===== src/rtl/decouple_rr_arbiter_if.sv =====
// rtl/decouple_rr_arbiter_if.sv - Producer and consumer handshake bundle for decouple_rr_arbiter
interface decouple_rr_arbiter_if #(
  parameter int NUM = 4,
  parameter int DIN = 16
);
  localparam int IDXW = (NUM > 1) ? $clog2(NUM) : 1;

  logic [NUM*DIN-1:0] din_data;
  logic [NUM-1:0]     din_valid;
  logic [NUM-1:0]     din_ready;
  logic [DIN-1:0]     dout_data;
  logic [IDXW-1:0]    dout_idx;
  logic               dout_valid;
  logic               dout_ready;

  modport master (
    output din_data, din_valid, dout_ready,
    input  din_ready, dout_data, dout_idx, dout_valid
  );

  modport slave (
    input  din_data, din_valid, dout_ready,
    output din_ready, dout_data, dout_idx, dout_valid
  );
endinterface


===== src/rtl/decouple_rr_arbiter.sv =====
// rtl/decouple_rr_arbiter.sv - Round-robin arbiter with registered output stage; packet lock under DECOUPLE_ARB_LOCK_EN
module decouple_rr_arbiter #(
  parameter int NUM = 4,
  parameter int DIN = 16
) (
  input logic                 clk,
  input logic                 rst,
  decouple_rr_arbiter_if.slave bus
);
  localparam int IDXW = (NUM > 1) ? $clog2(NUM) : 1;

  logic [IDXW-1:0] ptr;
  logic [NUM-1:0]  elig;
  logic [NUM-1:0]  req;
  logic [NUM-1:0]  req_rot;
  logic [IDXW-1:0] rot_pos;
  logic [IDXW:0]   gnt_sum;
  logic [IDXW-1:0] gnt_idx;
  logic            gnt_any;
  logic [DIN-1:0]  gnt_data;
  logic [NUM-1:0]  din_ready_c;
  logic            load;
  logic            xfer;
  logic            adv_ptr;

  logic            dout_valid_q;
  logic [DIN-1:0]  dout_data_q;
  logic [IDXW-1:0] dout_idx_q;

  assign load = ~dout_valid_q | bus.dout_ready;
  assign req  = bus.din_valid & elig;

  // Rotate requests so bit 0 is the input at ptr; lowest set bit wins.
  assign req_rot = NUM'({req, req} >> ptr);

  always_comb begin
    rot_pos = '0;
    gnt_any = 1'b0;
    for (int i = NUM - 1; i >= 0; i--) begin
      if (req_rot[i]) begin
        rot_pos = IDXW'(i);
        gnt_any = 1'b1;
      end
    end
  end

  assign gnt_sum = {1'b0, ptr} + {1'b0, rot_pos};
  assign gnt_idx = (gnt_sum >= (IDXW+1)'(NUM)) ? IDXW'(gnt_sum - (IDXW+1)'(NUM))
                                               : IDXW'(gnt_sum);

  always_comb begin
    gnt_data    = '0;
    din_ready_c = '0;
    for (int i = 0; i < NUM; i++) begin
      if (gnt_idx == IDXW'(i)) begin
        gnt_data       = bus.din_data[i*DIN +: DIN];
        din_ready_c[i] = rst & load & gnt_any;
      end
    end
  end

  assign bus.din_ready = din_ready_c;
  assign xfer          = load & gnt_any;

`ifdef DECOUPLE_ARB_LOCK_EN
  typedef enum logic {IDLE, LOCKED} lock_state_t;

  lock_state_t     state, state_nxt;
  logic [IDXW-1:0] lock_idx, lock_idx_nxt;
  logic            eot;

  assign eot = gnt_data[DIN-1];

  always_ff @(posedge clk or negedge rst) begin
    if (!rst) begin
      state    <= IDLE;
      lock_idx <= '0;
    end else begin
      state    <= state_nxt;
      lock_idx <= lock_idx_nxt;
    end
  end

  always_comb begin
    state_nxt    = state;
    lock_idx_nxt = lock_idx;
    if (xfer) begin
      if (state == IDLE && !eot) begin
        state_nxt    = LOCKED;
        lock_idx_nxt = gnt_idx;
      end else if (state == LOCKED && eot) begin
        state_nxt = IDLE;
      end
    end
  end

  // While locked only the packet owner is eligible, even if it is idle.
  always_comb begin
    elig = '1;
    if (state == LOCKED) begin
      for (int i = 0; i < NUM; i++) elig[i] = (lock_idx == IDXW'(i));
    end
  end

  assign adv_ptr = xfer & eot;
`else
  assign elig    = '1;
  assign adv_ptr = xfer;
`endif

  always_ff @(posedge clk or negedge rst) begin
    if (!rst) begin
      dout_valid_q <= 1'b0;
      dout_data_q  <= '0;
      dout_idx_q   <= '0;
      ptr          <= '0;
    end else begin
      if (load) begin
        dout_valid_q <= gnt_any;
        if (gnt_any) begin
          dout_data_q <= gnt_data;
          dout_idx_q  <= gnt_idx;
        end
      end
      if (adv_ptr) ptr <= (gnt_idx == IDXW'(NUM - 1)) ? '0 : gnt_idx + 1'b1;
    end
  end

  assign bus.dout_valid = dout_valid_q;
  assign bus.dout_data  = dout_data_q;
  assign bus.dout_idx   = dout_idx_q;
endmodule


===== src/flat_wrapper.sv =====
// flat-port wrapper written by rule: the top's interface ports become plain ports
module decouple_rr_arbiter_flat 
#(
  parameter int NUM = 4,
  parameter int DIN = 16
)
  (clk, rst, bus_din_data, bus_din_valid, bus_dout_ready, bus_din_ready, bus_dout_data, bus_dout_idx, bus_dout_valid);
  decouple_rr_arbiter_if #(.NUM(NUM), .DIN(DIN)) bus_i ();
  input logic clk;
  input logic rst;
  input wire logic [$bits(bus_i.din_data)-1:0] bus_din_data;
  input wire logic [$bits(bus_i.din_valid)-1:0] bus_din_valid;
  input wire logic [$bits(bus_i.dout_ready)-1:0] bus_dout_ready;
  output wire logic [$bits(bus_i.din_ready)-1:0] bus_din_ready;
  output wire logic [$bits(bus_i.dout_data)-1:0] bus_dout_data;
  output wire logic [$bits(bus_i.dout_idx)-1:0] bus_dout_idx;
  output wire logic [$bits(bus_i.dout_valid)-1:0] bus_dout_valid;
  assign bus_i.din_data = bus_din_data;
  assign bus_i.din_valid = bus_din_valid;
  assign bus_i.dout_ready = bus_dout_ready;
  assign bus_din_ready = bus_i.din_ready;
  assign bus_dout_data = bus_i.dout_data;
  assign bus_dout_idx = bus_i.dout_idx;
  assign bus_dout_valid = bus_i.dout_valid;
  decouple_rr_arbiter #(.NUM(NUM), .DIN(DIN)) u_core (.clk(clk), .rst(rst), .bus(bus_i));
endmodule

===== config.mk =====
export PLATFORM = ihp-sg13g2
export DESIGN_NAME = decouple_rr_arbiter_flat
export DESIGN_NICKNAME = d
export VERILOG_FILES = /design/src/rtl/decouple_rr_arbiter_if.sv /design/src/rtl/decouple_rr_arbiter.sv /design/src/flat_wrapper.sv
export SDC_FILE = /design/constraint.sdc
export NUM_CORES = 1
export LEC_CHECK = 0
export ABC_CLOCK_PERIOD_IN_PS = 2300
export BUFFER_PORTS_ARGS = -buffer_cell sg13g2_buf_1
export CORE_MARGIN = 25
export CORE_UTILIZATION = 49
export CTS_CLUSTER_SIZE = 6
export DETAILED_ROUTE_END_ITERATION = 8
export PLACE_DENSITY = 0.87
export SYNTH_ARGS = -nofsm -noshare
export SYNTH_HDL_FRONTEND = slang
export SYNTH_SLANG_ARGS = --single-unit

===== constraint.sdc =====
create_clock -name clk -period 2.3 [get_ports clk]
set_input_delay 0.345 -clock clk [delete_from_list [all_inputs] [get_ports clk]]
set_output_delay 0.345 -clock clk [all_outputs]
set_load 0.01 [all_outputs]

# Yosys cells after proc, flatten, opt, wreduce, memory -nomap -nowiden
# Index checks and enable logic that the tools add are counted.
[op_classes]
n_addsub = 3
order_cmp = 1
eq_ne = 3
shifts = 1
n_mux = 18
bitwise_logic = 5
reduce_logical = 2
[op_table]
columns = ["op", "count"]
rows = [
  ["$mux 16", 4],
  ["$mux 2", 6],
  ["$mux 1", 8],
  ["$shr 8x2->4", 1],
  ["$eq 2x2->1 const B", 2],
  ["$add 2x2->3", 1],
  ["$and 1x1->1", 3],
  ["$ge 3x3->1 const B", 1],
  ["$add 2x1->2 const B", 1],
  ["$eq 2x1->1 const B", 1],
  ["$logic_not 2->1", 1],
  ["$reduce_and 2->1", 1],
  ["$sub 2x1->2 const B", 1],
  ["$not 1->1", 1],
  ["$or 1x1->1", 1],
]
[totals]
ff_bits = 21
output_inout_bits = 23
word_cells = 37

# Longest topological paths before layout
# Gate-level depths: netlist of the first run.
[depth]
word_depth = 13
ltp_mapped = 8

# Least setup slack after synthesis of the first run
# Ideal clock, no wire load.
[synth_timing]
path_kind = "input to output"
start = "in bus_din_valid[2]"
end = "out bus_din_ready[1]"
t_arrival_ns = 1.074
path_slack_ns = 0.881
cell_stages = 7
path_buffers = 3
path_cell_list = "buf_4 nand2b_1 and4_1 or3_1 buf_4 buf_4 nor2b_1"
[synth_via]
elab_chain_len = 10
word_cells_on_any_way = 16
[synth_lines]
columns = ["element", "line", "text"]
rows = [
  ["start: declaration", "flat_wrapper.sv:12", "input wire logic [$bits(bus_i.din_valid)-1:0] bus_din_valid;"],
  ["$shr 8x2->4 (*)", "decouple_rr_arbiter.sv:34", "assign req_rot = NUM'({req, req} >> ptr);"],
  ["$mux 2 (4 in series)", "decouple_rr_arbiter.sv:40", "if (req_rot[i]) begin"],
  ["$add 2x2->3", "decouple_rr_arbiter.sv:47", "assign gnt_sum = {1'b0, ptr} + {1'b0, rot_pos};"],
  ["$ge 3x3->1 or $sub 2x1->2 (tied branches)", "decouple_rr_arbiter.sv:48", "assign gnt_idx = (gnt_sum >= (IDXW+1)'(NUM)) ? IDXW'(gnt_sum - (IDXW+1)'(NUM))"],
  ["$mux 2", "decouple_rr_arbiter.sv:48", ""],
  ["$eq 2x1->1", "decouple_rr_arbiter.sv:55", "if (gnt_idx == IDXW'(i)) begin"],
  ["$mux 1 (*)", "decouple_rr_arbiter.sv:55", ""],
  ["end: declaration", "flat_wrapper.sv:14", "output wire logic [$bits(bus_i.din_ready)-1:0] bus_din_ready;"],
]
# Every way passes the cells marked *; elsewhere a longest branch is shown, timed or not.

# Worst setup path after layout of the first run
[layout_timing]
start = "reg u_core.ptr[0]"
end = "out bus_din_ready[0]"
[layout_via]
elab_chain_len = 10
word_cells_on_any_way = 16
[layout_lines]
columns = ["element", "line", "text"]
rows = [
  ["start: declaration", "decouple_rr_arbiter.sv:12", "logic [IDXW-1:0] ptr;"],
  ["start signal: assignment", "decouple_rr_arbiter.sv:125", "if (adv_ptr) ptr <= (gnt_idx == IDXW'(NUM - 1)) ? '0 : gnt_idx + 1'b1;"],
  ["$shr 8x2->4", "decouple_rr_arbiter.sv:34", ""],
  ["$mux 2 (4 in series)", "decouple_rr_arbiter.sv:40", ""],
  ["$add 2x2->3", "decouple_rr_arbiter.sv:47", ""],
  ["$ge 3x3->1 or $sub 2x1->2 (tied branches)", "decouple_rr_arbiter.sv:48", ""],
  ["$mux 2", "decouple_rr_arbiter.sv:48", ""],
  ["$logic_not 2->1", "decouple_rr_arbiter.sv:55", ""],
  ["$mux 1 (*)", "decouple_rr_arbiter.sv:55", ""],
]
# Marked as above.

==> flow_summary.yaml, run 1 <==
run_status:
  status: "finished clean"
clock_tree:
  clk_pin_slew_ns: 0.05
  tritoncts: "done"
  cts.path.max_buffers: 2
  root_buffer: "buf_4"
  cts_resized: 0
  holdBufCountCts: 0
  postCtsSetupBuffers: 0
  cts_buffers: 5
  htreeDepth: 2
  cts.sinks: 21
  clock_latency_ns: 0.19
sta:
  fin_tns_setup_ns: 0
  rsz0062_at_grt: "false"
  fin_worst_skew_ns: 0.004362
  finalSetupViolations: 0
  period_needed_ns: 1.746
  slew_headroom_pct: 84.79
  slew_violations: 0
  fin_crit_sh_pct: 75.93
  fin_ws_ns: 0.5537
  finalHoldViolCount: 0
  tightest_slew_ns: 0.3815
  max_freq_mhz: 572.6
  fanout_violations: 0
worst_setup_path:
  worstPathArrival_ns: 1.40
  cp_max_fo: 8
  start_kind: "register"
  r2r_start: "u_core.ptr[0]$_DFFE_PN0P_"
  required_ns: 1.96
  crit_type: "reg2out"
  endpoint_kind: "output port"
  r2r_cells: 7
  rrSetupSlack_ns: 0.81
  r2r_end: "u_core.bus.dout_data[3]$_DFFE_PN0P_"
synthesis:
  ys_ff_latch: 21
  syn_area_um2: 2515
  synth_cell_types: 24
  synthCells: 160
  seq_area_frac_synth_pct: 40.93
  yosysWarnings: 1
  syn-num-nets: 231
  synth_most_common_cell: "a22oi_1"
  syn_avg_cell_area_um2: 15.72
  ys.flop_type: "dfrbpq_1"
  yosys-top-cells-area: "dfrbpq_1, a22oi_1, a221oi_1"
  netlist_top_cells_count: "a22oi_1, inv_1, dfrbpq_1"
  post-synth-top-area-fraction_pct: 40.93
  synth_area_leader_cell: "dfrbpq_1"
detailed_routing:
  dr.pass1.iters: 4
  ant_nets: 0
  drt_iter0_markers: 98
  avgRoutedWirePerCell_um: 28.44
  vias: 1579
  wl_metal2_mm: 3.396
  finalWirelength_mm: 7.536
  wl_metal3_mm: 3.984
  wl_metal4_um: 155
  via_per_inst: 5.958
  route.detailed.drc: 0
placement:
  dp_hpwl_mm: 6.591
  io_buffers: 93
  dp.cells: 257
  dp_slack_ns: 0.5835
  routabilityCongestion: 0.5896
die:
  die_area_um2: 14800
  core_area_um2: 4834
  std_cell_rows: 18
  initial_core_util_pct: 52.03
  dieWidth_um: 121.6
  die_height_um: 121.6
  tap_cells: 0
  io-pin-count: 94
global_route:
  grt_pass1_vias: 1689
  grt_max_degree: 9
  grt_antenna_before_repair: 0
  grt_overflow: 0
  grt_pass1_wl_mm: 11.12
  grt.total_usage_pct: 6.951
finish:
  antenna_cells: 0
  area_growth_pct: 25.18
  fin_util_pct: 65.13
  drive_gt1_share_pct: 2.264
  fin_nets: 335
  stdcell_count: 265
pwr:
  p_leak_nw: 120.9
  powerDensity_nw_per_um2: 367.0
  peakVddDrop_uv: 3869
  finalPower_w: 0.001155
hold_path:
  hold_path_class: "reg2reg"
  hold_end: "u_core.bus.dout_idx[1]$_DFFE_PN0P_"
  holdPathStages: 2
  min_from: "u_core.bus.dout_idx[1]$_DFFE_PN0P_"
run:
  max_cap_violations: 0
==> how the worst max path moves through the flow <==
stage                               from          endpoint  slack [ns]
4_1_cts        u_core.ptr[0]$_DFFE_PN0P_  bus_din_ready[3]        0.56
5_1_grt        u_core.ptr[0]$_DFFE_PN0P_  bus_din_ready[0]        0.40
2_1_floorplan           bus_din_valid[2]  bus_din_ready[1]        0.88
3_5_place_dp            bus_din_valid[0]  bus_din_ready[3]        0.58
6_report       u_core.ptr[0]$_DFFE_PN0P_  bus_din_ready[0]        0.55
3_3_place_gp            bus_din_valid[1]  bus_din_ready[0]        0.67
==> flip-flops by register name (all words and copies together), names as in the netlist <==
register	count
u_core.bus.dout_idx	2
u_core.bus.dout_data	16
u_core.bus.dout_valid	1
u_core.ptr	2
==> metal layers <==
layer	GRT usage [%]	share of wire [%]	up-vias
Metal5	0	0	-
Metal4	0.06466	2.1	0
Metal3	12.40	53	34
Metal2	15.68	45	721
Metal1	-	-	824
==> layout by cell type (no fill, tap or decap) <==
master    count
or2_1         2
dfrbpq_1     21
buf_4         5
nor2_1        1
o21ai_1       9
nor2b_1       9
buf_1       114
a221oi_1     18
nor3_1        1
nand3b_1      1
a21oi_1       3
a22oi_1      35
nand2_1       6
nand3_1       2
or3_1         1
and4_1        1
nor4_1        3
nand2b_2      1
a21o_1        2
and2_1        1
inv_1        26
nand2b_1      3
==> final cells by class <==
type,instances,area [um^2]
clock buffer,5,72.58
clock inverter,3,16.33
fill,258,1686
inverter,23,125.2
multi-input combinational,99,1078
sequential,21,1029
timing repair buffer,114,827.4
==> cell families (layout without fill, tap and decap cells) <==
logic type	count (synthesis)	after routing	share of synthesized area, %
compound gates	67	67	30.84
buf+inv	40	145	16.24
simple gates	32	32	11.98
flops	21	21	40.93
==> worst max-delay path, stage by stage, from the launching register on <==
cell,delay [ns]
dfrbpq_1,0.21
buf_1,0.16
nand2b_1,0.14
a22oi_1,0.08
o21ai_1,0.34
nor2b_1,0.17
buf_1,0.11
==> through the flow <==
| step | hold slack, ns | cell area (um^2) |
|---|---|---|
| after global routing | 0.3121 | 3148 |
| after floorplan | 0.2872 | 2515 |
| after detailed placement | 0.2829 | 3059 |
| after CTS | 0.2943 | 3148 |
| final | 0.2936 | 3148 |
| after global placement | 0.2706 | 3059 |
==> report_power, final <==
part	internal [W]	total (W)	switching, W
sequential	0.000603	0.000633	0.0000307
combinational	0.000147	0.000355	0.000208
clock	0.0000840	0.000167	0.0000827
total	0.000833	0.00116	0.000322
Power figures use the tool's default switching activity.
==> inputs of run 2 (changes only) <==
ABC_CLOCK_PERIOD_IN_PS = 1500   (was 2300)
CORE_UTILIZATION = 41   (was 49)
PLACE_DENSITY = 0.78   (was 0.87)
clock period = 1.5 ns   (was 2.3 ns; I/O delays follow)
==> flow_summary.yaml, run 2 (synthesis gave the netlist of run 1 again) <==
run_status:
  status: "finished clean"
detailed_routing:
  dr.pass1.iters: 4
  top_layer: "Metal4"
  wl_metal4_um: 111
  vias: 1606
  ant_nets: 0
  avgRoutedWirePerCell_um: 27.55
  finalWirelength_mm: 7.630
  drt_iter0_markers: 89
  wl_metal2_mm: 3.548
  route.detailed.drc: 0
  via_per_inst: 5.798
  wl_metal3_mm: 3.971
global_route:
  grt_max_degree: 9
  grt_pass1_vias: 1709
  grt_pass1_wl_mm: 11.33
  grt_antenna_before_repair: 0
  grt.total_usage_pct: 6.302
  grt_overflow: 0
clock_tree:
  root_buffer: "buf_4"
  cts.path.max_buffers: 2
  tritoncts: "done"
  cts.sinks: 21
  clock_latency_ns: 0.19
  cts_buffers: 5
  clk_pin_slew_ns: 0.05
  htreeDepth: 2
  holdBufCountCts: 0
finish:
  drive_gt1_share_pct: 5.054
  largest_reg_flops: 16
  multi_input_area_um2: 1092
  n_fill_cell: 343
  area_growth_pct: 29.58
  stdcell_count: 277
  fin_util_pct: 55.43
  fin_nets: 347
  register_area_um2: 1029
  mostFrequentLayoutCell: "buf_1"
  layout_common_cells: "buf_1, a22oi_1, inv_1, dfrbpq_1, a221oi_1"
  antenna_cells: 0
pwr:
  powerDensity_nw_per_um2: 553.2
  p_leak_nw: 177.8
  finalPower_w: 0.001803
  peakVddDrop_uv: 3100
worst_setup_path:
  crit_type: "reg2out"
  r2r_cells: 8
  worstSetupStartpoint: "u_core.ptr[1]$_DFFE_PN0P_"
  required_ns: 1.27
  start_kind: "register"
  cp_max_fo: 7
  endpoint_kind: "output port"
  path_cells: "buf_2, nor4_1, a22oi_1, o21ai_1, nor2b_1, buf_1"
  r2r_start: "u_core.ptr[1]$_DFFE_PN0P_"
  slowest_delay_ns: 0.23
  worstPathArrival_ns: 1.22
  slowest_stage: "dfrbpq_1"
placement:
  dp_hpwl_mm: 6.435
  dp.cells: 261
  routabilityCongestion: 0.6027
  dp_slack_ns: 0.08092
  io_buffers: 93
sta:
  fin_crit_sh_pct: 96.44
  fanout_violations: 0
  finalSetupViolations: 0
  fin_ws_ns: 0.05346
  tightest_slew_ns: 0.2359
  slew_violations: 0
  max_freq_mhz: 691.3
  fin_worst_skew_ns: 0.004028
  slew_headroom_pct: 90.59
  finalHoldViolCount: 0
  fin_hold_ws_ns: 0.2358
  period_needed_ns: 1.447
die:
  die_area_um2: 16460
  dieWidth_um: 128.3
  initial_core_util_pct: 42.78
  tap_cells: 0
  core_area_um2: 5879
  io-pin-count: 94
  die_height_um: 128.3
  std_cell_rows: 20
hold_path:
  hold_path_class: "in2async"
run:
  max_cap_violations: 0
-- run 2: power by group --
group	switching [W]	internal, W	total, W
clock network	0.000129	0.000129	0.000258
registers	0.0000515	0.000924	0.000975
logic	0.000321	0.000248	0.000569
total	0.000502	0.00130	0.00180
-- run 2: layout make-up --
cell class / instances / area share (%)
repair buffers: 126 / 28.34
multi-input cells: 99 / 33.52
flip-flops and latches: 21 / 31.57
clock inverters: 3 / 0.5011
clock buffers: 5 / 2.227
inverters: 23 / 3.842
-- run 2: worst max-delay path: cells and delay by family (launching register included) --
kind	cells	cell delay (ns)
and+or+nand+nor	2	0.34
DFF	1	0.23
AOI/OAI and AO/OA	2	0.23
buffers and inverters	2	0.23
-- run 2: path summary, 6_finish.rpt --
check | to | slack (ns)
max | bus_din_ready[0] | 0.05
min | u_core.bus.dout_data[7]$_DFFE_PN0P_ | 0.24
max reg2reg | u_core.bus.dout_data[4]$_DFFE_PN0P_ | 0.09
min reg2reg | u_core.bus.dout_idx[1]$_DFFE_PN0P_ | 0.30
max in group asynchronous | u_core.bus.dout_data[0]$_DFFE_PN0P_ | 0.77
min in group clk | u_core.bus.dout_data[13]$_DFFE_PN0P_ | 0.24
-- run 2: repair_timing --
action	4_1_cts	5_1_grt
endpoints found under the setup margin	0	4
setup buffers	0	8
resized for setup	0	5
-- run 2: metal layers --
layer | global-route usage, % | vias to the layer above
Metal5 | 0 | -
Metal4 | 0 | 0
Metal3 | 11.48 | 30
Metal2 | 13.92 | 727
Metal1 | - | 849
-- run 2: per-stage QoR --
step,instance area [um^2],TNS [ns]
final,3259,0
after global placement,3094,0
after global routing,3259,-0.03909
after detailed placement,3094,0
after CTS,3182,0
after floorplan,2515,0
==> inputs of run 3 (changes only) <==
ABC_AREA = 1   (was unset)
CORE_MARGIN = 24   (was 25)
CORE_UTILIZATION = 44   (was 41)
==> flow_summary.yaml, run 3 <==
finish:
  n_fill_cell: 385
  multi_input_area_um2: 1900
  fin_area_um2: 4162
  fin_nets: 455
  drive_gt1_share_pct: 20.26
  mostFrequentLayoutCell: "buf_1"
  layout_common_cells: "buf_1, nand3_1, nand2_1, nand2_2, dfrbpq_1"
  antenna_cells: 0
  largest_reg_flops: 16
  area_growth_pct: 29.82
  register_area_um2: 1032
synthesis:
  synthCells: 252
  syn_avg_cell_area_um2: 12.72
  synth_most_common_cell: "nand2_1"
  yosys-top-cells-area: "dfrbpq_1, nand3_1, nand2_1"
  ys_ff_latch: 21
  synth_area_leader_cell: "dfrbpq_1"
  yosysWarnings: 1
  post-synth-top-area-fraction_pct: 32.09
  netlist_top_cells_count: "nand2_1, nand3_1, nand2_2"
  syn_area_um2: 3206
  syn-num-nets: 323
  synth_cell_types: 21
  ys.flop_type: "dfrbpq_1"
  seq_area_frac_synth_pct: 32.09
run_status:
  violations: "setup timing"
  status: "finished, violations left"
clock_tree:
  cts.path.max_buffers: 2
  tritoncts: "done"
  clock_latency_ns: 0.19
  root_buffer: "buf_4"
  cts_buffers: 5
  htreeDepth: 2
  cts.sinks: 21
  clk_pin_slew_ns: 0.05
die:
  io-pin-count: 94
  die_area_um2: 17780
  initial_core_util_pct: 47.54
  die_height_um: 133.4
  core_area_um2: 6744
  dieWidth_um: 133.4
  std_cell_rows: 21
  tap_cells: 0
worst_setup_path:
  cp_max_fo: 6
  worstPathArrival_ns: 1.35
  crit_type: "reg2out"
  endpoint_kind: "output port"
  required_ns: 1.27
  start_kind: "register"
sta:
  slew_violations: 0
  fin_tns_setup_ns: -0.4655
  fanout_violations: 0
  finalSetupViolations: 18
  finalHoldViolCount: 0
  fin_ws_ns: -0.07672
  tightest_slew_ns: 0.2449
  fin_crit_sh_pct: 105.1
  slew_headroom_pct: 90.23
  period_needed_ns: 1.577
  rsz0062_at_grt: "true"
  max_freq_mhz: 634.2
  fin_worst_skew_ns: 0.005038
detailed_routing:
  ant_nets: 0
  dr.pass1.iters: 4
  drt_iter0_markers: 80
  route.detailed.drc: 0
  finalWirelength_mm: 9.074
  avgRoutedWirePerCell_um: 23.57
  vias: 1971
  via_per_inst: 5.119
placement:
  post_dp_cell_area_um2: 3847
  dp_hpwl_mm: 7.566
  routabilityCongestion: 0.5675
  io_buffers: 93
hold_path:
  hold_path_class: "in2reg"
global_route:
  grt_pass1_wl_mm: 13.26
  grt.total_usage_pct: 6.757
  grt_overflow: 0
  grt_max_degree: 9
  grt_antenna_before_repair: 0
  grt_pass1_vias: 1965
run:
  max_cap_violations: 0
-- run 3: worst max-delay path, stage by stage (launching register included) --
cell      delay [ns]
dfrbpq_2        0.25
nand2_2         0.08
nand2_2         0.06
nand2_2         0.05
nand2_2         0.04
nand2_2         0.05
nand2_2         0.04
nand3_1         0.16
buf_2           0.13
nand2_2         0.04
nand2_2         0.09
nand2_2         0.06
nor2_2          0.03
buf_2           0.08
-- run 3: layout make-up --
cell class                 instances  share of cell area [%]
multi-input combinational        212                   45.64
timing repair buffer             138                   25.98
sequential                        21                   24.80
clock buffer                       5                   1.744
inverter                           6                   1.439
clock inverter                     3                  0.3923
-- run 3: stage by stage --
| step | std cells | hold WS [ns] | util, % | setup slack (ns) |
|---|---|---|---|---|
| after CTS | 383 | 0.1881 | 60.83 | -0.01860 |
| after global placement | 359 | 0.2935 | 57.04 | -0.03560 |
| final | 385 | 0.1919 | 61.72 | -0.07672 |
| after global routing | 385 | 0.1850 | 61.72 | -0.1560 |
| after detailed placement | 359 | 0.3012 | 57.04 | -0.06957 |
| after floorplan | 252 | 0.3056 | - | 0.08111 |
-- run 3: layer usage --
| metal | wire length [um] | vias to the layer above | global-route usage [%] |
|---|---|---|---|
| Metal5 | 0 | - | 0 |
| Metal4 | 167 | 0 | 0 |
| Metal3 | 4125 | 33 | 11.00 |
| Metal2 | 4782 | 847 | 16.66 |
| Metal1 | - | 1091 | - |
-- run 3: what timing repair did --
action | 4_1_cts | 5_1_grt
endpoints found under the setup margin | 20 | 21
endpoints found under the hold margin | 0 | 0
pin swaps | 13 | 20
setup buffers | 17 | 2
hold buffers | 0 | 0
resized for setup | 16 | 13
-- run 3: path summary, 6_finish.rpt --
path                                                             end  cells past startpoint                               from  slack, ns
min in group asynchronous       u_core.bus.dout_data[11]$_DFFE_PN0P_                      2                                rst       0.47
worst max-delay path                                bus_din_ready[2]                     13          u_core.ptr[0]$_DFFE_PN0P_      -0.08
worst min register to register     u_core.bus.dout_valid$_DFFE_PN0P_                      2  u_core.bus.dout_valid$_DFFE_PN0P_       0.32
max in group asynchronous                  u_core.ptr[1]$_DFFE_PN0P_                      3                                rst       0.72
worst max register to register  u_core.bus.dout_data[14]$_DFFE_PN0P_                     16          u_core.ptr[0]$_DFFE_PN0P_      -0.05
worst min-delay path               u_core.bus.dout_valid$_DFFE_PN0P_                      2                     bus_dout_ready       0.19
-- run 3: logic make-up after synthesis --
group                  Yosys count  synth area share (%)
and+or+nand+nor                206                 55.46
DFF                             21                 32.09
buffers and inverters           19                 10.58
AOI/OAI and AO/OA                6                 1.866
Power of run 3 is not shown: default switching activity piles up to over one toggle a cycle in this logic, so the estimate is an artifact.
